`src/rtl/io_port_responder.sv`:
```
// Memory-mapped I/O responder on the data-memory bus: a 16-byte window holding an
// output register, a synchronized input port, a sticky change flag and a change counter.
module io_port_responder #(
    parameter logic [31:0] BASE_ADDRESS     = 32'h1001_0000,
    parameter int          EDGE_COUNT_WIDTH = 16
) (
    input  logic        clk,
    input  logic        reset,
    input  logic [31:0] Address,
    input  logic [31:0] WriteData,
    input  logic        MemWrite,
    input  logic        MemRead,
    input  logic [7:0]  PortIn,
    output logic [31:0] ReadData,
    output logic        Hit,
    output logic [31:0] PortOut,
    output logic        Irq
);

    localparam logic [1:0] OFS_OUT  = 2'd0;
    localparam logic [1:0] OFS_IN   = 2'd1;
    localparam logic [1:0] OFS_STAT = 2'd2;
    localparam logic [1:0] OFS_ECNT = 2'd3;

    logic [31:0]                 port_out_q;
    logic [7:0]                  sync1;
    logic [7:0]                  sync2;
    logic [7:0]                  prev;
    logic                        chg_flag;
    logic                        irq_en;
    logic [EDGE_COUNT_WIDTH-1:0] cnt;
    logic [EDGE_COUNT_WIDTH-1:0] cnt_base;
    logic [EDGE_COUNT_WIDTH-1:0] cnt_next;
    logic [31:0]                 cnt_ext;
    logic [1:0]                  offset;
    logic                        wr;
    logic                        wr_out;
    logic                        wr_stat;
    logic                        wr_ecnt;
    logic                        change;

    // Bus: no handshake; every hit access completes in the cycle it is presented,
    // writes land on the rising edge and reads are purely combinational.
    assign Hit     = (Address[31:4] == BASE_ADDRESS[31:4]);
    assign offset  = Address[3:2];
    assign wr      = MemWrite & Hit;
    assign wr_out  = wr && (offset == OFS_OUT);
    assign wr_stat = wr && (offset == OFS_STAT);
    assign wr_ecnt = wr && (offset == OFS_ECNT);
    assign change  = (sync2 != prev);

    // Clear happens before the increment, so a clear coinciding with a change yields 1.
    always_comb begin
        cnt_base = wr_ecnt ? '0 : cnt;
        cnt_next = cnt_base;
        if (change && (cnt_base != '1)) begin
            cnt_next = cnt_base + 1'b1;
        end
    end

    always_comb begin
        cnt_ext = '0;
        cnt_ext[EDGE_COUNT_WIDTH-1:0] = cnt;
    end

    always_comb begin
        ReadData = 32'h0;
        if (MemRead && Hit) begin
            case (offset)
                OFS_OUT:  ReadData = port_out_q;
                OFS_IN:   ReadData = {24'h0, sync2};
                OFS_STAT: ReadData = {23'h0, irq_en, 7'h0, chg_flag};
                OFS_ECNT: ReadData = cnt_ext;
                default:  ReadData = 32'h0;
            endcase
        end
    end

    always_ff @(posedge clk or negedge reset) begin
        if (!reset) begin
            port_out_q <= 32'h0;
            sync1      <= 8'h0;
            sync2      <= 8'h0;
            prev       <= 8'h0;
            chg_flag   <= 1'b0;
            irq_en     <= 1'b0;
            cnt        <= '0;
        end else begin
            sync1 <= PortIn;
            sync2 <= sync1;
            prev  <= sync2;
            if (wr_out) begin
                port_out_q <= WriteData;
            end
            // A new change takes priority over a write-1-to-clear in the same cycle.
            if (change) begin
                chg_flag <= 1'b1;
            end else if (wr_stat && WriteData[0]) begin
                chg_flag <= 1'b0;
            end
            if (wr_stat) begin
                irq_en <= WriteData[8];
            end
            cnt <= cnt_next;
        end
    end

    assign PortOut = port_out_q;
    assign Irq     = chg_flag & irq_en;

endmodule

```
`config.mk`:
```
export PLATFORM = ihp-sg13g2
export DESIGN_NAME = io_port_responder
export DESIGN_NICKNAME = d
export VERILOG_FILES = /design/src/rtl/io_port_responder.sv
export SDC_FILE = /design/constraint.sdc
export NUM_CORES = 1
export LEC_CHECK = 0
export ABC_AREA = 1
export CORE_ASPECT_RATIO = 0.6
export CORE_MARGIN = 35
export CORE_UTILIZATION = 45
export DETAILED_ROUTE_END_ITERATION = 16
export DONT_BUFFER_PORTS = 1
export SLEW_MARGIN = 20
export SYNTH_ARGS = -nofsm -noshare
export SYNTH_HDL_FRONTEND = slang
export SYNTH_SLANG_ARGS = --single-unit
```
`constraint.sdc`:
```
create_clock -name clk -period 1.5 [get_ports clk]
set_input_delay 0.15 -clock clk [delete_from_list [all_inputs] [get_ports clk]]
set_output_delay 0.15 -clock clk [all_outputs]
set_load 0.02 [all_outputs]
```
# After elaboration in Yosys (flattened, before gate mapping)
# Cells that the tools add are included.
[word_totals]
inputBits = 76
word_cells = 30
ff_bits = 74
[op_classes]
muxes = 6
n_eq_ne = 6
n_addsub = 1
n_bitwise = 2
n_reduce_logical = 8
[ops]
columns = ["op", "n"]
rows = [
  ["32-bit case mux with 4 select lines", 1],
  ["16-bit two-way mux", 2],
  ["32-bit two-way mux", 1],
  ["28-bit by 25-bit equality test with 1-bit output, second input constant", 1],
  ["16-bit by 1-bit adder with 16-bit output, second input constant", 1],
  ["16-bit inequality test, second input constant", 1],
  ["8-bit inequality test", 1],
  ["1-bit logical AND", 6],
  ["2-bit equality test, second input constant", 2],
  ["1-bit bitwise AND", 2],
  ["2-bit by 1-bit equality test with 1-bit output, second input constant", 1],
  ["2-bit logical NOT", 1],
  ["1-bit two-way mux", 2],
  ["2-bit nonzero test", 1],
]

# Depth between registers and ports, before layout
# Gate-level depths: netlist (run 1).
[depth]
depth_word = 7
mapped_depth = 16

# Worst setup path after synthesis (run 1)
# OpenSTA, ideal clock, no wires.
[synth_timing]
path_kind = "input -> register"
startpoint = "input Address[10]"
endpoint = "register cnt[11]"
path_slack_ns = 0.104
n_path_buf = 1
stages = 13
arrival_ns = 1.271
cell_sequence = "nor2_1 nand2_1 nor2_2 nand2_2 nor2_2 nand3_1 buf_4 nand3_1 nand3_1 nor3_2 nand2_2 nor2_2 xnor2_1"
[synth_between]
elab_chain_cells = 7
word_cells_on_any_way = 8
[synth_lines]
columns = ["item", "line", "rtl"]
rows = [
  ["start: declaration", "9", "input logic [31:0] Address,"],
  ["28-bit by 25-bit equality test with 1-bit output (*)", "44", "assign Hit = (Address[31:4] == BASE_ADDRESS[31:4]);"],
  ["via Hit", "15", "output logic Hit,"],
  ["1-bit bitwise AND (*)", "46", "assign wr = MemWrite & Hit;"],
  ["1-bit logical AND (*)", "49", "assign wr_ecnt = wr && (offset == OFS_ECNT);"],
  ["16-bit two-way mux (*)", "54", "cnt_base = wr_ecnt ? '0 : cnt;"],
  ["parallel branches: the longest is 2 deep, another holds 16-bit by 1-bit adder with 16-bit output", "n/a", ""],
  ["16-bit two-way mux (*)", "56", "if (change && (cnt_base != '1)) begin"],
  ["via cnt_next[11]", "33", "logic [EDGE_COUNT_WIDTH-1:0] cnt_next;"],
  ["end signal: assignment", "104", "cnt <= cnt_next;"],
  ["end: declaration", "31", "logic [EDGE_COUNT_WIDTH-1:0] cnt;"],
]
# Mark *: on every way through the listed nets, which the timed path passes.
# A chain may end at the register's enable or synchronous reset.

# Worst setup path after layout (run 1)
[layout_timing]
startpoint = "register cnt[4]"
endpoint = "register cnt[11]"
[layout_between]
elab_chain_cells = 4
word_cells_on_any_way = 5
[layout_lines]
columns = ["item", "line"]
rows = [
  ["16-bit two-way mux (*)", "54"],
  ["parallel branches: the longest is 2 deep, another holds 16-bit by 1-bit adder with 16-bit output", "n/a"],
  ["16-bit two-way mux (*)", "56"],
  ["via cnt_next[11]", "33"],
]
# Marked as above.

==> impl_results.md, run 1 <==
- Outcome: finished with violations
- Failing checks: hold timing, fanout limit
- Reg-to-reg startpoint: cnt[4]
- Die W: 220.1 µm
- Mapped Area: 6080 µm²
- Core area: 13020 µm²
- DP Area: 6437 µm²
- Required time worst endpoint: 1.66 ns
- CP Max Fanout: 4
- Fmax: 726.3 MHz
- DR vias: 2456
- Final core utilization: 60.95%
- Share of layout cells above drive strength 1: 16.39%
- Tcrit/Tclk final: 91.79%
- Worst slack, placed: 0.004176 ns
- Initial antenna violation count: 0
- Nets: 499
- Initial core utilization: 46.70%
- Syn Nets: 399
- Worst-margin pin slew: 0.3986 ns
- Clk sinks: 74
- Number of port buffers: 0
- Post-Layout Inst Area: 7936 µm²
- Number of global-route vias before repair: 2679
- CTS max path bufs: 2
- Area delta synth->final: 30.53%
- HPWL Detailed: 12260 µm
- Slew Viols, Final: 0
- Pwr dens: 686.9 nW/µm²
- Min Tclk post-route: 1.377 ns
- WL final: 15500 µm
- Fillers: 636
- Die height: 160.0 µm
- Detailed Routing Iterations Pass 1: 4
- Share of the synthesized area in the top cell type: 59.63%
- Hold slack: -0.02426 ns
- Via density: 5.752
- Clk pin slew, worst setup/hold paths: 0.03 ns
- Rows: 23
- Yosys top cell by area: dfrbpq_1
- Clock buffer count from CTS: 17
- # DRC: 0
- Reg2reg end: cnt[11]
- CTS tree: done
- Die Area: 35220 µm²
- Global-route usage over all layers: 5.793%
- Syn Inst Count: 323
- IO Count: 142
- Total grt overflow: 0
- DR iter-0 viols: 105
- Reg2Reg Depth: 9
- Setup CP Type: reg2reg
- Clock latency on the worst-skew pair: 0.29 ns
- RSZ-0062 raised after global routing: false
- CTS root buf: buf_8
- Rel. slew slack: 84.10%
- PnR worst setup slack: 0.1231 ns
- Post-synthesis sequential area ratio: 59.63%
- Antenna diodes: 0
- Routed wire length per instance: 36.29 µm
- Flop2flop setup slack: 0.12 ns
- H-tree depth: 4
- Max cap viols: 0
- Tapcells: 0
- Largest net degree at the start of global routing: 75
- Mapped Avg Cell Area: 18.82 µm²
- RePlAce Congestion: 0.5599
- ANT nets after route: 0
- Synth unique cells: 24
- Max VDD drop: 7.140 mV
- Largest cells by area after synthesis: dfrbpq_1, mux2_1, nand2_1, a22oi_1, inv_1
- Leakage: 383.8 nW
- Crit end category: flop
- Worst hold-check path type: in2async
- Warning count from the yosys run: 1
- CP Data Arrival Time: 1.54 ns
- Seq cells post-synth: 74
- Setup Skew: 0.003355 ns
- First-pass GRT wire length: 21800 µm
- Pins over their fanout limit: 2
- Fin. Hold Viols: 58
- Startpoint class of the critical path: flop
- Setup TNS: 0 ns
- Endpoints failing setup: 0
-- area by class of cell --
| type | count | area, µm² | area share (%) |
|---|---|---|---|
| flip-flops and latches | 74 | 3625 | 45.68 |
| inverters | 34 | 186.9 | 2.355 |
| repair buffers | 93 | 1165 | 14.68 |
| clock inverters | 6 | 32.66 | 0.4115 |
| clock buffers | 17 | 749.3 | 9.442 |
| multi-input cells | 203 | 2177 | 27.43 |
-- layer usage --
layer | track usage [%] | wire length, µm
Metal5 | 0 | 0
Metal2 | 14.06 | 8443
Metal3 | 9.535 | 6910
Metal4 | 0 | 142
-- sequential cells by signal (all words and copies together), names as in the netlist --
register,cells
sync2,8
cnt,16
chg_flag,1
sync1,8
prev,8
PortOut,32
irq_en,1
-- synthesized netlist by cell type --
cell	count
inv_1	33
xnor2_1	3
xor2_1	10
buf_1	11
nor3_1	18
a21oi_1	15
inv_2	1
mux2_1	30
nor2_2	13
nor2b_2	1
nand2_2	7
and2_1	1
nand3_1	6
nand2_1	35
buf_4	1
nor2b_1	9
o21ai_1	6
dfrbpq_1	74
a22oi_1	18
nand2b_1	2
nor3_2	2
nor2_1	23
nor4_1	2
nand4_1	2
-- report_power, final --
group | total, mW | switching (mW) | internal [mW]
combinational | 0.326 | 0.156 | 0.170
sequential | 2.87 | 0.0600 | 2.80
clock | 2.26 | 0.657 | 1.60
total | 5.45 | 0.873 | 4.58
-- critical path, cell delays in order (launching register included) --
cell and delay (ns):
dfrbpq_1 0.21, inv_1 0.04, nor4_1 0.19, nor2b_2 0.17, nand3_1 0.13, buf_2 0.11
nor3_2 0.12, nand2_2 0.11, nor2_2 0.08, xnor2_1 0.09
-- logic make-up (layout without fill, tap and decap cells) --
family / Yosys count / count (layout) / share of synthesized area, %
compound gates: 39 / 39 / 6.346
xor+xnor: 13 / 13 / 3.104
buf+inv: 46 / 150 / 4.626
flops: 74 / 74 / 59.63
mux: 30 / 30 / 8.954
simple gates: 121 / 121 / 17.34
-- cell usage in the layout (no fill, tap or decap) --
master and n:
a21oi_1 15, a22oi_1 18, and2_1 1, buf_1 22, buf_16 16, buf_2 24
buf_4 1, buf_8 4, dfrbpq_1 74, dlygate4sd3_1 43, inv_1 39, inv_2 1
mux2_1 30, nand2_1 35, nand2_2 7, nand2b_1 2, nand3_1 6, nand4_1 2
nor2_1 23, nor2_2 13, nor2b_1 8, nor2b_2 2, nor3_1 18, nor3_2 2
nor4_1 2, o21ai_1 6, xnor2_1 3, xor2_1 10
-- worst max path at each step --
stage | end | start | cells after the start | slack, ns
floorplan | cnt[11] | Address[10] | 13 | 0.10
global placement | cnt[14] | Address[29] | 14 | 0.04
detailed placement | cnt[14] | Address[29] | 14 | 0.004
CTS | ReadData[26] | Address[29] | 11 | 0.07
global route | ReadData[26] | Address[12] | 11 | 0.02
finish | cnt[11] | cnt[4] | 9 | 0.12
-- timing repair --
item | in CTS | in global routing
endpoints found under the setup margin | 0 | 11
setup buffers | 0 | 1
gates resized for setup | 0 | 2
hold endpoints to repair | 42 | 11
hold buffers | 41 | 2
-- metrics by stage --
stage | instances | total power, mW | hold WS (ns)
2_1_floorplan | 323 | 3.049 | 0.1822
3_3_place_gp | 360 | 3.109 | 0.1827
3_5_place_dp | 360 | 3.123 | 0.1827
4_1_cts | 424 | 5.476 | 0.0004287
5_1_grt | 427 | 5.620 | 0.0006785
6_report | 427 | 5.452 | -0.02426
Note: power is estimated with default switching activity, not from simulation.
==> run 2: changes to the inputs <==
Settings changed: CTS_BUF_LIST set to sg13g2_buf_16.
==> run 2 against run 1 <==
  * The flow finishes with violations (fanout limit)
  * Critical path depth is the same
  * Routed wire length shrank 3.0%
  * Cell area shrank 6.9%
  * Die area is the same
  * First-iteration DRC count shrank 1.9%
  * Combinational power shrank 18%
  * Via count shrank 4.8%
  * Worst hold slack gained 0.074 ns
  * Final cell count shrank 8.2%
  * Non-clock buffer count shrank 35
  * Register-to-register slack is essentially flat
  * Largest cell class unchanged
  * Clock skew grew 0.0023 ns
==> impl_results.md, run 2 (same netlist as run 1, synthesis figures left out) <==
- Outcome: finished with violations
- Failing checks: fanout limit
- Clk sinks: 74
- Worst-margin pin slew: 0.3873 ns
- RSZ-0062 raised after global routing: false
- Initial antenna violation count: 0
- Fin. Hold Viols: 0
- Endpoints failing setup: 0
- Largest net degree at the start of global routing: 75
- Tcrit/Tclk final: 91.89%
- CTS root buf: buf_16
- CP Data Arrival Time: 1.46 ns
- CTS tree: done
- Routed wire length per instance: 38.36 µm
- # DRC: 0
- Max cap viols: 0
- Global-route usage over all layers: 5.655%
- Setup Skew: 0.005675 ns
- DR vias: 2337
- Setup TNS: 0 ns
- Max reg flops: 32
- H-tree depth: 4
- Leakage: 404.5 nW
- Die Area: 35220 µm²
- HPWL Detailed: 12260 µm
- Fmax: 725.5 MHz
- RePlAce Congestion: 0.5599
- Total grt overflow: 0
- Rel. slew slack: 84.55%
- CTS max path bufs: 2
- Fillers: 681
- Via density: 5.962
- Most common cell after layout, fill and taps aside: dfrbpq_1
- Detailed Routing Iterations Pass 1: 4
- First-pass GRT wire length: 21190 µm
- Number of port buffers: 0
- Clk pin slew, worst setup/hold paths: 0.02 ns
- WL final: 15040 µm
- Multi-input combinational cell area: 2177 µm²
- Pwr dens: 736.2 nW/µm²
- ANT nets after route: 0
- Rows: 23
- Worst hold-check path type: in2async
- Crit end category: flop
- Post-Layout Inst Area: 7386 µm²
- IO Count: 142
- Required time worst endpoint: 1.58 ns
- CP Max Fanout: 4
- Clock buffer count from CTS: 17
- Die height: 160.0 µm
- Initial core utilization: 46.70%
- Area delta synth->final: 21.49%
- Slew Viols, Final: 0
- Register area: 3625 µm²
- Clock latency on the worst-skew pair: 0.21 ns
- Setup CP Type: reg2reg
- Most frequent cells in the layout: dfrbpq_1, inv_1, nand2_1
- Share of layout cells above drive strength 1: 17.86%
- Number of global-route vias before repair: 2567
- Core area: 13020 µm²
- Tapcells: 0
- Min Tclk post-route: 1.378 ns
- DR iter-0 viols: 103
- Die W: 220.1 µm
- Pins over their fanout limit: 1
- Antenna diodes: 0
- Nets: 464
- Max VDD drop: 5.271 mV
- Startpoint class of the critical path: flop
- DP Area: 6437 µm²
run 2: changes by cell type in the layout (fill, tap and decap cells not counted), sizes merged:
cell         change
dlygate4sd3     -35
run 2: path summary, 6_finish.rpt:
check,startpoint,slack [ns],cells after the start,endpoint
setup / recovery,cnt[4],0.12,9,cnt[11]
setup reg to reg,cnt[4],0.12,9,cnt[11]
min in group clk,WriteData[5],0.07,1,PortOut[5]
max in group asynchronous,reset,1.40,0,irq_en
hold / removal,reset,0.05,0,sync1[6]
hold reg to reg,sync1[0],0.19,0,sync2[0]
run 2: worst max-delay path: stages, from the launching register on:
cell and delay, ns:
dfrbpq_1 0.21, inv_1 0.04, nor4_1 0.19, nor2b_2 0.17, nand3_1 0.12, buf_2 0.11
nor3_2 0.12, nand2_2 0.11, nor2_2 0.08, xnor2_1 0.09
run 2: metrics by stage:
stage	power (mW)	setup slack, ns	hold WS [ns]	cells	utilization, %
after floorplan	3.049	0.1040	0.1822	323	-
after global placement	3.109	0.04005	0.1827	360	49.44
after detailed placement	3.123	0.004176	0.1827	360	49.44
after CTS	5.462	0.06995	0.04750	391	56.62
after global routing	5.588	0.02041	0.04016	392	56.73
final	5.438	0.1216	0.04944	392	56.73
run 2: layout make-up:
cell class              instances  share of cell area, %
flip-flops and latches         74                  49.08
clock inverters                 6                 0.4422
inverters                      34                  2.530
clock buffers                  17                  10.44
multi-input cells             203                  29.48
repair buffers                 58                  8.032
run 2: timing repair:
action,in CTS,in global routing
endpoints found under the setup margin,0,12
gates resized for setup,0,2
setup buffers,0,1
hold buffers,8,0
hold endpoints to repair,8,0
run 2: routing by layer:
metal	up-vias	track usage (%)	wire, µm
Metal1	1264	-	-
Metal2	1055	13.48	8083
Metal3	18	9.506	6857
Metal4	0	0	96
Metal5	-	0	0
run 2: power by group:
group / switching, mW / total [mW] / internal (mW)
Clock: 0.659 / 2.30 / 1.64
Combinational: 0.146 / 0.266 / 0.121
Sequential: 0.0604 / 2.87 / 2.81
Total: 0.865 / 5.44 / 4.57
==> run 3: changes to the inputs <==
Settings changed: ABC_AREA 1 to 0, SKIP_LAST_GASP set to 1.
==> run 3 against run 2 <==
  * The flow still finishes with violations (fanout limit)
  * Clock power barely moved
  * Setup slack got worse by 0.025 ns
  * Sequential share of layout area rose by 0.75 points
  * Flip-flop and latch count did not move
  * Die area rose by 1.2%
  * Critical path type is now in2out
  * Critical endpoint is now ReadData[16]
  * Largest cell class unchanged
==> impl_results.md, run 3 <==
- Setup Skew: 0.006674 ns
- Initial core utilization: 47.15%
- DR vias: 2350
- Warning count from the yosys run: 1
- Reg2Reg Depth: 6
- Share of layout cells above drive strength 1: 12.43%
- Core area: 13150 µm²
- Setup TNS: 0 ns
- Clk sinks: 74
- Startpoint class of the critical path: input port
- Metal2 WL: 6762 µm
- Worst-margin pin slew: 0.2304 ns
- Die W: 221.5 µm
- Syn Nets: 365
- Initial antenna violation count: 0
- # resized after CTS: 0
- Post-synth top cells: dfrbpq_1, mux2_1, and2_1
- Area delta synth->final: 17.39%
- Fmax: 712.5 MHz
- Max cap viols: 0
- Antenna diodes: 0
- Worst hold-check path type: in2async
- Setup CP Type: in2out
- CTS root buf: buf_16
- Routed wl Metal4: 163 µm
- Via density: 6.792
- CP Max Fanout: 8
- WL final: 14710 µm
- Critical path, cell by cell: nor4_1 > and3_1 > nand4_1 > buf_2 > nor3_2 > buf_1 > and2_1
- Internal power: 4.744 mW
- Endpoints failing setup: 0
- Clk pwr share: 39.5%
- Post-synth top flop: dfrbpq_1
- Max reg flops: 32
- Pwr dens: 797.9 nW/µm²
- Nets: 418
- Reg-to-reg startpoint: cnt[1]
- Clock buffer count from CTS: 17
- Number of global-route vias before repair: 2498
- Most common cell after layout, fill and taps aside: dfrbpq_1
- Fin. Hold Viols: 0
- Tcrit/Tclk final: 93.56%
- Synth unique cells: 29
- Tapcells: 0
- Final core utilization: 55.35%
- Detailed Routing Iterations Pass 1: 4
- H-tree depth: 4
- CP delay by family, top: simple AND/OR/NAND/NOR gates
- Most frequent cells in the layout: dfrbpq_1, mux2_1, and2_1
- Reg2reg end: cnt[10]
- Rel. slew slack: 90.81%
- ANT nets after route: 0
- Largest cells by area after synthesis: dfrbpq_1, mux2_1, and2_1, a22oi_1, nor2_1
- Slowest cell on crit path: and3_1
- Outcome: finished with violations
- HPWL Detailed: 12010 µm
- Top-count cell post-synth: dfrbpq_1
- Required time worst endpoint: 1.35 ns
- Mapped Area: 6198 µm²
- Die height: 160.9 µm
- Global-route usage over all layers: 5.402%
- Largest family of logic cells by synthesized area: simple AND/OR/NAND/NOR gates
- Xor/xnor cell area share of the yosys netlist: 2.811%
- NetSw: 1.060 mW
- Seq cells post-synth: 74
- Crit end category: output port
- Routed wire length per instance: 42.51 µm
- Worst path max stage delay: 0.19 ns
- IO Count: 142
- Min Tclk post-route: 1.403 ns
- CP Data Arrival Time: 1.25 ns
- Post-synthesis mux area share: 12.62%
- CTS max path bufs: 2
- Yosys top cell by area: dfrbpq_1
- Reg power frac: 50.5%
- Mapped Avg Cell Area: 21.45 µm²
- Pins over their fanout limit: 1
- DR iter-0 viols: 120
- Switching fraction of total power: 18.27%
- Share of the synthesized area in the top cell type: 58.50%
- Failing checks: fanout limit
- Largest net degree at the start of global routing: 75
- CTS tree: done
- Max VDD drop: 8.780 mV
- Metal3 routed WL: 7781 µm
- Number of port buffers: 0
- RePlAce Congestion: 0.5928
- Leakage: 426.1 nW
- Simple-Gate Fraction of Synth Area: 15.11%
- Compound-Gate Fraction of Synth Area: 7.105%
- Rows: 23
- RSZ-0062 raised after global routing: false
- Slew Viols, Final: 0
- Logic pwr share: 10.1%
- Clock latency on the worst-skew pair: 0.22 ns
- Clk pin slew, worst setup/hold paths: 0.02 ns
- Syn Inst Count: 289
- Total grt overflow: 0
- First-pass GRT wire length: 20200 µm
- Flop2flop setup slack: 0.15 ns
- Post-synthesis sequential area ratio: 58.50%
- # DRC: 0
- Worst Path Buf+Inv: 2
- Die Area: 35640 µm²
## run 3: changes by cell type after synthesis, moves of 11 or more
| cell | delta |
|---|---|
| inv_1 | -23 |
| nand2_1 | -30 |
| and2_1 | +27 |
| mux2_1 | +11 |
| nor2_2 | -13 |
| nor3_1 | -12 |
## run 3: cells by family after synthesis
family	after synthesis
compound gates	40
xor+xnor	12
buf+inv	24
flops	74
mux	42
simple gates	97
## run 3: worst max-delay path by stage
stage	startpoint	end	slack (ns)	cells after the start
after CTS	Address[5]	ReadData[23]	0.04	6
after detailed placement	Address[5]	ReadData[23]	0.05	6
after global routing	Address[5]	ReadData[23]	0.008	7
after floorplan	Address[5]	ReadData[16]	0.21	7
after global placement	Address[5]	ReadData[23]	0.07	6
final	Address[14]	ReadData[16]	0.1	7
## run 3: final cells by class
cell class	count	area [µm²]
Clock inverter	6	32.66
Timing Repair Buffer	48	459.0
Multi-Input combinational cell	191	2333
Fill cell	661	5870
Inverter	10	54.43
Sequential cell	74	3625
Clock buffer	17	771.1
## run 3: through the flow
step	instance area (µm²)	setup WS (ns)	std cells	hold slack, ns	power, mW
floorplan	6198	0.2092	289	0.1822	3.358
global placement	6325	0.06560	313	0.1826	3.479
detailed placement	6325	0.04695	313	0.1826	3.503
CTS	7259	0.04493	344	0.04458	5.828
global route	7276	0.008006	346	0.04399	5.987
finish	7276	0.09654	346	0.04404	5.805
## run 3: what timing repair did
action,in CTS,in global routing
endpoints found under the setup margin,0,13
hold endpoints to repair,8,0
hold buffers,8,0
setup buffers,0,2
## run 3: metal layers
| metal | up-vias | track usage [%] | share of wire [%] |
|---|---|---|---|
| Metal5 | - | 0 | 0 |
| Metal4 | 0 | 0 | 1.1 |
| Metal3 | 25 | 10.41 | 53 |
| Metal2 | 1123 | 11.23 | 46 |
| Metal1 | 1202 | - | - |
## run 3: power by group through the flow
| stage | Sequential [mW] | Clock, mW | Combinational [mW] |
|---|---|---|---|
| 2_1_floorplan | 2.92 | 0 | 0.437 |
| 3_3_place_gp | 2.95 | 0 | 0.531 |
| 3_5_place_dp | 2.95 | 0 | 0.557 |
| 4_1_cts | 2.93 | 2.32 | 0.576 |
| 5_1_grt | 2.94 | 2.40 | 0.642 |
| 6_report | 2.93 | 2.29 | 0.584 |
## run 3: worst register-to-register path: cells and delay by family, from the launching register on
kind | cells | stage delay (ns)
buffers and inverters | 1 | 0.20
AO/OA/AOI/OAI | 2 | 0.28
AND/OR/NAND/NOR | 3 | 0.52
flip-flops | 1 | 0.23
